File: src/rtl/alu_serial_ctrl_if.sv
// Request/result handshake bundle for the nibble-serial add/subtract controller.
// The master side issues operands and accepts results; the slave side is the controller.
interface alu_serial_ctrl_if #(
  parameter int NIBBLES = 4
);
  localparam int W = 4 * NIBBLES;

  logic         in_valid;
  logic         in_ready;
  logic [W-1:0] a;
  logic [W-1:0] b;
  logic [1:0]   opcode;
  logic         out_valid;
  logic         out_ready;
  logic [W-1:0] y;
  logic         carry_out;
  logic         overflow;
  logic         busy;

  modport master (
    output in_valid, a, b, opcode, out_ready,
    input  in_ready, out_valid, y, carry_out, overflow, busy
  );

  modport slave (
    input  in_valid, a, b, opcode, out_ready,
    output in_ready, out_valid, y, carry_out, overflow, busy
  );
endinterface

File: src/rtl/alu_serial_ctrl.sv
// Nibble-serial W-bit add/subtract: one 4-bit slice per RUN cycle, LSB first,
// with a stored carry flag that later operations may chain from.
module alu_serial_ctrl #(
  parameter int NIBBLES = 4
) (
  input  logic               clk,
  input  logic               rst_n,
  alu_serial_ctrl_if.slave   bus
);
  localparam int W  = 4 * NIBBLES;
  localparam int IW = $clog2(NIBBLES + 1);
  localparam logic [IW-1:0] LAST = IW'(NIBBLES);

  typedef enum logic [1:0] {IDLE, RUN, DONE} state_t;

  state_t        state_q;
  logic [W-1:0]  a_q, b_q, res_q, y_q;
  logic [IW-1:0] idx_q;
  logic          sub_q, carry_q, cmsb_q, cflag_q;
  logic          cout_q, ovf_q, out_valid_q, busy_q;

  logic [IW-1:0] sel;
  logic [3:0]    a_n, b_n;
  logic [4:0]    sum;
  logic          c_msb;

  always_comb begin
    // Index is clamped so the final (bookkeeping) RUN cycle never selects past the operand.
    sel   = (idx_q < LAST) ? idx_q : '0;
    a_n   = a_q[4*sel +: 4];
    b_n   = b_q[4*sel +: 4] ^ {4{sub_q}};
    sum   = {1'b0, a_n} + {1'b0, b_n} + {4'b0, carry_q};
    // Carry into the slice's top bit, recovered from its sum bit.
    c_msb = sum[3] ^ a_n[3] ^ b_n[3];
  end

  always_ff @(posedge clk or negedge rst_n) begin
    if (!rst_n) begin
      state_q     <= IDLE;
      a_q         <= '0;
      b_q         <= '0;
      res_q       <= '0;
      y_q         <= '0;
      idx_q       <= '0;
      sub_q       <= 1'b0;
      carry_q     <= 1'b0;
      cmsb_q      <= 1'b0;
      cflag_q     <= 1'b0;
      cout_q      <= 1'b0;
      ovf_q       <= 1'b0;
      out_valid_q <= 1'b0;
      busy_q      <= 1'b0;
    end else begin
      case (state_q)
        IDLE: begin
          if (bus.in_valid) begin
            a_q     <= bus.a;
            b_q     <= bus.b;
            sub_q   <= bus.opcode[0];
            carry_q <= bus.opcode[1] ? cflag_q : bus.opcode[0];
            idx_q   <= '0;
            busy_q  <= 1'b1;
            state_q <= RUN;
          end
        end
        RUN: begin
          if (idx_q != LAST) begin
            res_q[4*sel +: 4] <= sum[3:0];
            carry_q           <= sum[4];
            cmsb_q            <= c_msb;
            idx_q             <= idx_q + IW'(1);
          end else begin
            // Publish results only now so y keeps its previous value throughout RUN.
            y_q         <= res_q;
            cout_q      <= carry_q;
            ovf_q       <= cmsb_q ^ carry_q;
            cflag_q     <= carry_q;
            out_valid_q <= 1'b1;
            state_q     <= DONE;
          end
        end
        DONE: begin
          if (bus.out_ready) begin
            out_valid_q <= 1'b0;
            busy_q      <= 1'b0;
            state_q     <= IDLE;
          end
        end
        default: state_q <= IDLE;
      endcase
    end
  end

  assign bus.in_ready  = (state_q == IDLE);
  assign bus.out_valid = out_valid_q;
  assign bus.y         = y_q;
  assign bus.carry_out = cout_q;
  assign bus.overflow  = ovf_q;
  assign bus.busy      = busy_q;
endmodule

File: src/flat_wrapper.sv
// flat-port wrapper written by rule: the top's interface ports become plain ports
module alu_serial_ctrl_flat 
#(
  parameter int NIBBLES = 4
)
  (clk, rst_n, bus_in_valid, bus_a, bus_b, bus_opcode, bus_out_ready, bus_in_ready, bus_out_valid, bus_y, bus_carry_out, bus_overflow, bus_busy);
  alu_serial_ctrl_if #(.NIBBLES(NIBBLES)) bus_i ();
  input  logic clk;
  input  logic rst_n;
  input wire logic [$bits(bus_i.in_valid)-1:0] bus_in_valid;
  input wire logic [$bits(bus_i.a)-1:0] bus_a;
  input wire logic [$bits(bus_i.b)-1:0] bus_b;
  input wire logic [$bits(bus_i.opcode)-1:0] bus_opcode;
  input wire logic [$bits(bus_i.out_ready)-1:0] bus_out_ready;
  output wire logic [$bits(bus_i.in_ready)-1:0] bus_in_ready;
  output wire logic [$bits(bus_i.out_valid)-1:0] bus_out_valid;
  output wire logic [$bits(bus_i.y)-1:0] bus_y;
  output wire logic [$bits(bus_i.carry_out)-1:0] bus_carry_out;
  output wire logic [$bits(bus_i.overflow)-1:0] bus_overflow;
  output wire logic [$bits(bus_i.busy)-1:0] bus_busy;
  assign bus_i.in_valid = bus_in_valid;
  assign bus_i.a = bus_a;
  assign bus_i.b = bus_b;
  assign bus_i.opcode = bus_opcode;
  assign bus_i.out_ready = bus_out_ready;
  assign bus_in_ready = bus_i.in_ready;
  assign bus_out_valid = bus_i.out_valid;
  assign bus_y = bus_i.y;
  assign bus_carry_out = bus_i.carry_out;
  assign bus_overflow = bus_i.overflow;
  assign bus_busy = bus_i.busy;
  alu_serial_ctrl #(.NIBBLES(NIBBLES)) u_core (.clk(clk), .rst_n(rst_n), .bus(bus_i));
endmodule
File: config.mk
export PLATFORM = ihp-sg13g2
export DESIGN_NAME = alu_serial_ctrl_flat
export DESIGN_NICKNAME = d
export VERILOG_FILES = /design/src/rtl/alu_serial_ctrl_if.sv /design/src/rtl/alu_serial_ctrl.sv /design/src/flat_wrapper.sv
export SDC_FILE = /design/constraint.sdc
export NUM_CORES = 1
export LEC_CHECK = 0
export ABC_AREA = 1
export BUFFER_PORTS_ARGS = -buffer_cell sg13g2_buf_4
export CORE_MARGIN = 25
export CORE_UTILIZATION = 25
export CTS_BUF_LIST = sg13g2_buf_4
export CTS_CLUSTER_DIAMETER = 60
export DETAILED_ROUTE_END_ITERATION = 8
export PLACE_DENSITY_LB_ADDON = 0.08
export SLEW_MARGIN = 10
export SYNTH_ARGS = -nofsm -noshare
export SYNTH_HDL_FRONTEND = slang
export SYNTH_SLANG_ARGS = --single-unit
File: constraint.sdc
create_clock -name clk -period 3.9 [get_ports clk]
set_input_delay 1.17 -clock clk [delete_from_list [all_inputs] [get_ports clk]]
set_output_delay 1.17 -clock clk [all_outputs]
set_load 0.01 [all_outputs]
Word level (Yosys, flattened, before mapping)
Cells that the tools add are included.
- register bits: 76
- output and inout port bits: 21
- logic and storage cells: 63
- $add $sub $neg: 4
- $lt $le $gt $ge: 1
- equality and inequality tests: 7
- shifts and indexed selects: 4
- multiplexer cells: 18
- bitwise logic cells: 5
- reductions and logical operators: 11
- operators by type and width (operator ; count):
    $neg A5 Y34 ; 1
    $shift A4 B34 Y16 const A ; 1
    $shiftx A4 B34 Y16 ; 1
    $shiftx A16 B6 Y4 ; 2
    $bwmux W16 ; 1
    $reduce_and A3 Y1 ; 4
    $mux W3 ; 3
    $mux W1 ; 6
    $mux W2 ; 3
    $ne A2 B2 Y1 const B ; 3
    $pmux W1 S2 ; 3
    $pmux W2 S3 ; 1
    $pmux W3 S2 ; 1
    $reduce_and A2 Y1 ; 3
    $reduce_bool A2 Y1 ; 3
    $add A4 B4 Y5 ; 1
    $add A5 B1 Y5 ; 1
    $xor A4 B4 Y4 ; 1
    $add A3 B1 Y3 const B ; 1
    $lt A3 B3 Y1 const B ; 1
    $ne A3 B3 Y1 const B ; 1
    $xor A1 B1 Y1 ; 3
    $eq A2 B1 Y1 const B ; 1
    $eq A2 B2 Y1 const B ; 1
    3 further kinds ; 3

Logic depth before layout (Yosys ltp)
Gate-level depths: netlist of run 1.
- depth after elaboration: 8
- depth in mapped cells: 16
- depth with buffers taken out: 16

Least setup slack after synthesis of run 1
OpenSTA, ideal clock, no wires.
- path kind: input port to flip-flop
- start: input bus_in_valid
- end: register u_core.sub_q
- setup time: 0.130 ns
- arrival: 1.722 ns
- required time: 3.770 ns
- path slack: 2.048 ns
- stages on the path: 5
- buffers on the path: 2
- cell sequence: nand2_1 -> buf_1 -> buf_1 -> nand2_1 -> o21ai_1
- word-level cells in the longest chain between the ends: 1
- ends and longest elaborated chain (what ; line ; RTL):
    start: declaration ; flat_wrapper.sv:10 ; input wire logic [$bits(bus_i.in_valid)-1:0] bus_in_valid;
    $reduce_and A2 Y1 (no line) ; n/a ;
    end signal: assignment ; alu_serial_ctrl.sv:59 ; sub_q <= bus.opcode[0];
    end: declaration ; alu_serial_ctrl.sv:19 ; logic sub_q, carry_q, cmsb_q, cflag_q;
Every way passes these cells.
A chain may end at the register's enable or synchronous reset.

Worst setup path after layout of run 1
- start: input bus_in_valid
- end: register u_core.b_q[10]
- word-level cells in the longest chain between the ends: 1
- ends and longest elaborated chain (what ; line ; RTL):
    $reduce_and A2 Y1 (no line) ; n/a ;
    end signal: assignment ; alu_serial_ctrl.sv:58 ; b_q <= bus.b;
    end: declaration ; alu_serial_ctrl.sv:17 ; logic [W-1:0] a_q, b_q, res_q, y_q;
Every way passes these cells.

==> results.cfg, run 1 <==
[run_status]
status = complete, but fails checks
violations = fanout limit

[cts]
cts_buffer_depth = 2
cts_hold_buf = 0
clk_pin_slew_ps = 40
clock-sinks = 76
postCtsSetupBuffers = 0
cts_max_level = 4
ctsResizeCount = 0
clock_latency_ps = 290
cts_buffers = 17
cts_tree = built
root_buffer = buf_4

[global_routing]
top_usage_layer = Metal2
grt-ovfl-total = 0
grt_pass1_vias = 2576
grt_use_total = 0.04028
globalRoutemetal2Util = 0.08935
use_metal4 = 0
grt_max_degree = 17
grtUsagemetal3 = 0.07316
grt_pass1_wl_um = 18350
antenna_found_initial = 0

[sta]
max_freq_mhz = 495.0
setup_tns_ps = 0
min_period_ps = 2020
fin_skew_ps = 6.608
worstMarginPinSlew_ps = 284.0
rsz0062_at_grt = no
drv_fanout = 1
setup_viol = 0
slew_violations = 0
hold_viol_final = 0
slew_headroom = 0.8867
period_share = 0.5180

[detailed_routing]
metal3WireLength_um = 5992
vias_per_cell = 5.577
metal4WireLength_um = 43
drc = 0
routed_wl_um = 12060
wl_metal2_um = 6028
first_iter_violations = 64
detail-route-antenna-nets = 0
wl_per_cell_um = 29.86
dr.pass1.iters = 4
vias = 2253

[critical_path]
crit_fanout = 8
arrival_ps = 2190
critical_path_required_ps = 4070
worstSetupStartpointType = input pin
crit_type = input pin to flop
crit_start = bus_in_valid
end_kind = flop
rr_startpoint = u_core.idx_q[0]

[final_layout]
insertedDiodeCount = 0
nets = 440
area_growth_pct = 18.83
final_common_cell = dfrbpq_1
drive_above_1_share = 0.2327
layout_common_cells = 76 x dfrbpq_1, 75 x buf_4, 42 x mux2_1, 33 x nand2_1, 31 x nor2_1

[synthesis]
yosysSeqAreaShare = 0.6019
syn_area_per_cell_um2 = 19.95
syn-num-nets = 348
ys_warn_count = 1
netlist_area_um2 = 6185
ys_ff_latch = 76
synth_cells = 310
ys_types = 23

[worst_hold_path]
hp-start = u_core.bus.overflow
hp-class = flop to flop

[floorplanning]
die_area_um2 = 42970
tap_cells = 0
num_io_pins = 59
core-area_um2 = 24250
start_util = 0.2551
die_h_um = 207.3
rows = 41
die_w_um = 207.3

[job]
drv_cap = 0

[place]
dp_hpwl_um = 9685
globalplace.congestion = 0.4973
port_buffers = 58
-- cells in the mapped netlist --
master	number	share of area
nand3_1	13	0.019
o21ai_1	16	0.023
nand4_1	1	0.0018
buf_16	1	0.0073
nor2_1	31	0.036
xor2_1	2	0.0047
nand2_1	33	0.039
inv_1	23	0.020
a21oi_2	5	0.012
inv_8	1	0.0029
dfrbpq_1	76	0.60
buf_8	1	0.0038
nand2b_1	7	0.010
nor3_1	1	0.0015
a22oi_1	1	0.0018
buf_1	6	0.0070
nor2_2	3	0.0053
nand2_2	8	0.014
mux2_1	42	0.12
xnor2_1	8	0.019
a21oi_1	27	0.040
inv_4	2	0.0035
nor2b_1	2	0.0029
-- metal layers --
metal | share of wire | vias to the layer above
Metal2 | 0.50 | 961
Metal5 | 0 | -
Metal4 | 0.0036 | 0
Metal1 | - | 1282
Metal3 | 0.50 | 10
-- critical path: stages --
cell	delay [ps]
buf_4	60
nand2_1	140
buf_1	180
buf_1	200
buf_1	240
mux2_1	200
-- stage by stage --
step                setup slack (ps)  utilization  instance area [um^2]  instances  hold slack (ps)
global placement                1579       0.2920                  7082        383            284.0
finish                          1880       0.3031                  7350        404            295.1
CTS                             1872       0.3031                  7350        404            301.1
floorplan                       2048            -                  6185        310            268.8
global route                    1804       0.3031                  7350        404            314.8
detailed placement              1556       0.2920                  7082        383            286.6
-- sequential cells by signal, summed over array words and instances, names as in the netlist --
name	flops
u_core.bus.busy	1
u_core.idx_q	3
u_core.b_q	16
u_core.bus.out_valid	1
u_core.res_q	16
u_core.cmsb_q	1
u_core.bus.overflow	1
u_core.sub_q	1
u_core.carry_q	1
u_core.state_q	2
u_core.cflag_q	1
u_core.a_q	16
u_core.bus.y	16
-- final timing paths --
| check | endpoint | slack (ps) | depth (start not counted) |
|---|---|---|---|
| max | u_core.b_q[10] | 1880 | 6 |
| min | u_core.bus.overflow | 300 | 2 |
| max reg2reg | u_core.res_q[6] | 2070 | 11 |
| min reg2reg | u_core.bus.overflow | 300 | 2 |
| max in group asynchronous | u_core.bus.y[11] | 2100 | 4 |
| min in group asynchronous | u_core.a_q[0] | 1070 | 1 |
-- area by class of cell --
type	instances	area [um^2]
Fill cell	1602	16900
Timing Repair Buffer	81	1009
Inverter	26	165.1
Sequential cell	76	3723
Clock buffer	17	246.8
Multi-Input combinational cell	200	2185
Clock inverter	4	21.77
-- cells by family (layout without fill, tap and decap cells) --
| family | after synthesis | in the layout | share of synthesized area |
|---|---|---|---|
| AND/OR/NAND/NOR | 99 | 99 | 0.1300 |
| flip-flops | 76 | 76 | 0.6019 |
| AO/OA/AOI/OAI | 49 | 49 | 0.07656 |
| multiplexers | 42 | 42 | 0.1232 |
| buffers and inverters | 34 | 128 | 0.04488 |
| XOR/XNOR | 10 | 10 | 0.02347 |
Power of run 1 is left out: the tool's default activity adds up to more than one toggle a clock period on the data nets, which glitch-free logic cannot reach.
==> run 2, diff against run 1 <==
==> constraint.sdc (replaced) <==
create_clock -name clk -period 1.6 [get_ports clk]
set_input_delay 0.48 -clock clk [delete_from_list [all_inputs] [get_ports clk]]
set_output_delay 0.48 -clock clk [all_outputs]
set_load 0.01 [all_outputs]
==> results.cfg, run 2 (synthesized netlist as in run 1, its figures left out) <==
[global_routing]
grt_pass1_wl_um = 18930
antenna_found_initial = 0
grt_use_total = 0.04126
grt-ovfl-total = 0
grt_pass1_vias = 2639
grt_max_degree = 17

[cts]
cts_tree = built
clock-sinks = 76
clock_latency_ps = 290
cts_max_level = 4
cts_hold_buf = 0
cts_buffers = 17
cts_buffer_depth = 2
clk_pin_slew_ps = 50
root_buffer = buf_4

[sta]
slew_violations = 0
fin_skew_ps = 8.474
hold_viol_final = 0
setup_viol = 0
slew_headroom = 0.9047
rsz0062_at_grt = yes
drv_fanout = 1
period_share = 0.9339
worstMarginPinSlew_ps = 238.9
min_period_ps = 1494
max_freq_mhz = 669.2

[worst_hold_path]
hp-start = u_core.bus.y[14]
min_to = u_core.bus.y[14]
min_path_cells = 2
hp-class = flop to flop

[floorplanning]
die_area_um2 = 42970
rows = 41
core-area_um2 = 24250
start_util = 0.2551
num_io_pins = 59
tap_cells = 0
die_w_um = 207.3
die_h_um = 207.3

[detailed_routing]
wl_per_cell_um = 29.01
vias_per_cell = 5.650
detail-route-antenna-nets = 0
routed_wl_um = 12420
vias = 2418
dr.pass1.iters = 4
first_iter_violations = 65
drc = 0

[final_layout]
nets = 464
layout_common_cells = 77 x buf_4, 73 x dfrbpq_1, 42 x mux2_1, 32 x nand2_1, 32 x buf_1
nFillCells = 1599
final_common_cell = buf_4
insertedDiodeCount = 0
fin_util = 0.3132
fin_area_um2 = 7595
final_cells = 428
drive_above_1_share = 0.2687
area_growth_pct = 22.79

[critical_path]
reg2reg_to = u_core.res_q[2]
crit_type = flop to flop
worstSetupStartpointType = flop
rr_startpoint = u_core.idx_q[2]
critical_path_required_ps = 1770
crit_start = u_core.idx_q[2]
end_kind = flop
arrival_ps = 1660
reg2reg_depth = 12
r2r_slack_ps = 110
crit_fanout = 6

[run_status]
violations = fanout limit
status = complete, but fails checks

[place]
dp.cells = 395
placed_cell_area_um2 = 7198
dp_hpwl_um = 9933
globalplace.congestion = 0.4948
port_buffers = 58

[job]
drv_cap = 0
==> run 2: stage by stage <==
stage / hold WS (ps) / TNS [ps] / worst slack [ps]
floorplan: 268.8 / 0 / 218.0
detailed placement: 287.0 / 0 / 39.13
finish: 293.6 / 0 / 105.8
CTS: 301.8 / 0 / 29.26
global placement: 285.8 / 0 / 68.12
global route: 307.9 / -146.8 / -51.84
==> run 2: metal layers <==
layer   global-route usage  wire length, um  part of all wire
Metal2             0.09651             6211              0.50
Metal3             0.07082             6028              0.49
Metal4           0.0003113              179             0.014
Metal5                   0                0                 0
==> run 2: layout make-up <==
class	instances	area (um^2)	share of cell area
clock buffers	17	246.8	0.03249
multi-input cells	200	2197	0.2893
clock inverters	4	21.77	0.002867
repair buffers	105	1236	0.1627
inverters	26	165.1	0.02174
flip-flops and latches	76	3729	0.4909
==> run 2: worst max-delay path, stage by stage (launching register included) <==
cell      delay, ps
dfrbpq_2        200
inv_4            40
nand2_2         100
inv_4            60
nor2_2           60
nand2_2          30
nand3_1          80
xnor2_1         130
xnor2_1         120
o21ai_1         160
xor2_1          230
nor2_1           80
a21oi_1          70
==> run 2: what timing repair did <==
action | CTS | global route
setup endpoints to repair | 0 | 11
setup buffers | 0 | 12
endpoints found under the hold margin | 0 | 0
gates resized for setup | 0 | 10
==> run 2: worst max path at each step <==
stage,endpoint,slack (ps),cells past startpoint
after floorplan,u_core.res_q[14],220,12
after global placement,u_core.res_q[14],70,12
after detailed placement,u_core.res_q[2],40,10
after CTS,u_core.res_q[14],30,10
after global routing,u_core.res_q[2],-50,11
final,u_core.res_q[2],110,12
Power of run 2 is left out for the same reason.
==> run 3, diff against run 2 <==
--- a/config.mk
+++ b/config.mk
@@ -6,13 +6,13 @@
 export NUM_CORES = 1
 export LEC_CHECK = 0
 export ABC_AREA = 1
-export BUFFER_PORTS_ARGS = -buffer_cell sg13g2_buf_4
+export BUFFER_PORTS_ARGS = -buffer_cell sg13g2_buf_2
 export CORE_MARGIN = 25
 export CORE_UTILIZATION = 25
 export CTS_BUF_LIST = sg13g2_buf_4
 export CTS_CLUSTER_DIAMETER = 60
 export DETAILED_ROUTE_END_ITERATION = 8
-export PLACE_DENSITY_LB_ADDON = 0.08
+export PLACE_DENSITY = 0.53
 export SLEW_MARGIN = 10
 export SYNTH_ARGS = -nofsm -noshare
 export SYNTH_HDL_FRONTEND = slang
==> results.cfg, run 3 (synthesized netlist as in run 1, its figures left out) <==
[run_status]
status = complete, but fails checks
violations = fanout limit

[cts]
root_buffer = buf_4
cts_tree = built
cts_buffers = 17
clock-sinks = 76
clk_pin_slew_ps = 50
cts_hold_buf = 0
clock_latency_ps = 290
cts_max_level = 4
cts_buffer_depth = 2

[sta]
setup_viol = 0
min_period_ps = 1517
slew_violations = 0
worstMarginPinSlew_ps = 250.9
setup_tns_ps = 0
period_share = 0.9482
rsz0062_at_grt = yes
hold_viol_final = 0
fin_skew_ps = 10.89
drv_fanout = 1
slew_headroom = 0.8999
max_freq_mhz = 659.2

[critical_path]
end_kind = flop
worstSetupStartpointType = flop
critical_path_required_ps = 1760
crit_type = flop to flop
arrival_ps = 1680
crit_fanout = 6

[worst_hold_path]
hp-class = flop to flop

[final_layout]
nets = 469
fin_area_um2 = 7348
area_growth_pct = 18.80
layout_common_cells = 73 x dfrbpq_1, 62 x buf_2, 44 x buf_1, 42 x mux2_1, 31 x nand2_1
drive_above_1_share = 0.2564
nFillCells = 1597
final_common_cell = dfrbpq_1
insertedDiodeCount = 0

[floorplanning]
tap_cells = 0
core-area_um2 = 24250
rows = 41
num_io_pins = 59
start_util = 0.2551
die_h_um = 207.3
die_area_um2 = 42970
die_w_um = 207.3

[detailed_routing]
dr.pass1.iters = 4
detail-route-antenna-nets = 0
vias_per_cell = 5.584
drc = 0
wl_per_cell_um = 27.96
routed_wl_um = 12110
first_iter_violations = 115
vias = 2418

[global_routing]
grt_use_total = 0.03912
antenna_found_initial = 0
grt_pass1_wl_um = 18270
grt-ovfl-total = 0
grt_max_degree = 17
grt_pass1_vias = 2659

[job]
drv_cap = 0

[place]
port_buffers = 58
dp_hpwl_um = 9642
placed_cell_area_um2 = 6893
globalplace.congestion = 0.5039
==> run 3: cell type report <==
cell class                 count  area (um^2)  area share
clock buffer                  17        246.8     0.03358
clock inverter                 4        21.77    0.002963
inverter                      26        165.1     0.02247
multi-input combinational    200         2210      0.3007
sequential                    76         3729      0.5074
timing repair buffer         110        976.1      0.1328
==> run 3: final timing paths <==
kind,start,endpoint,slack [ps],depth (start not counted)
setup / recovery,u_core.idx_q[0],u_core.res_q[3],80,13
hold / removal,u_core.bus.y[6],u_core.bus.y[6],290,2
setup reg to reg,u_core.idx_q[0],u_core.res_q[3],80,13
hold reg to reg,u_core.bus.y[6],u_core.bus.y[6],290,2
max in group asynchronous,rst_n,u_core.bus.y[3],750,3
min in group asynchronous,rst_n,u_core.sub_q,480,1
==> run 3: worst max-delay path: stages, from the launching register on <==
cell and delay, ps:
dfrbpq_2 260, inv_8 40, nor2_2 80, nor2_2 90, nand2_2 40, nand3_1 80
xnor2_1 130, xnor2_1 130, o21ai_1 180, nand2_2 100, nand2_2 50, nand2_2 60
nand2_2 80, a21oi_2 60
==> run 3: repair_timing <==
| item | 4_1_cts | 5_1_grt |
|---|---|---|
| pin swaps | 3 | 11 |
| endpoints found under the hold margin | 0 | 0 |
| setup endpoints to repair | 1 | 18 |
| setup buffers | 3 | 15 |
| gates resized for setup | 0 | 13 |
==> run 3: through the flow <==
stage          worst slack [ps]  cells  hold WS [ps]  utilization
2_1_floorplan             218.0    310         268.8            -
3_3_place_gp              58.77    395         283.9       0.2842
6_report                  82.95    433         293.4       0.3030
4_1_cts                  0.2359    419         295.2       0.2962
3_5_place_dp              23.74    395         281.5       0.2842
5_1_grt                  -53.94    433         315.8       0.3030
==> run 3: metal layers <==
layer	share of wire	global-route usage	wire length, um	up-vias
Metal2	0.49	0.08468	5914	1056
Metal5	0	0	0	-
Metal1	-	-	-	1340
Metal3	0.50	0.07268	6063	22
Metal4	0.011	0	129	0
Power of run 3 is left out for the same reason.
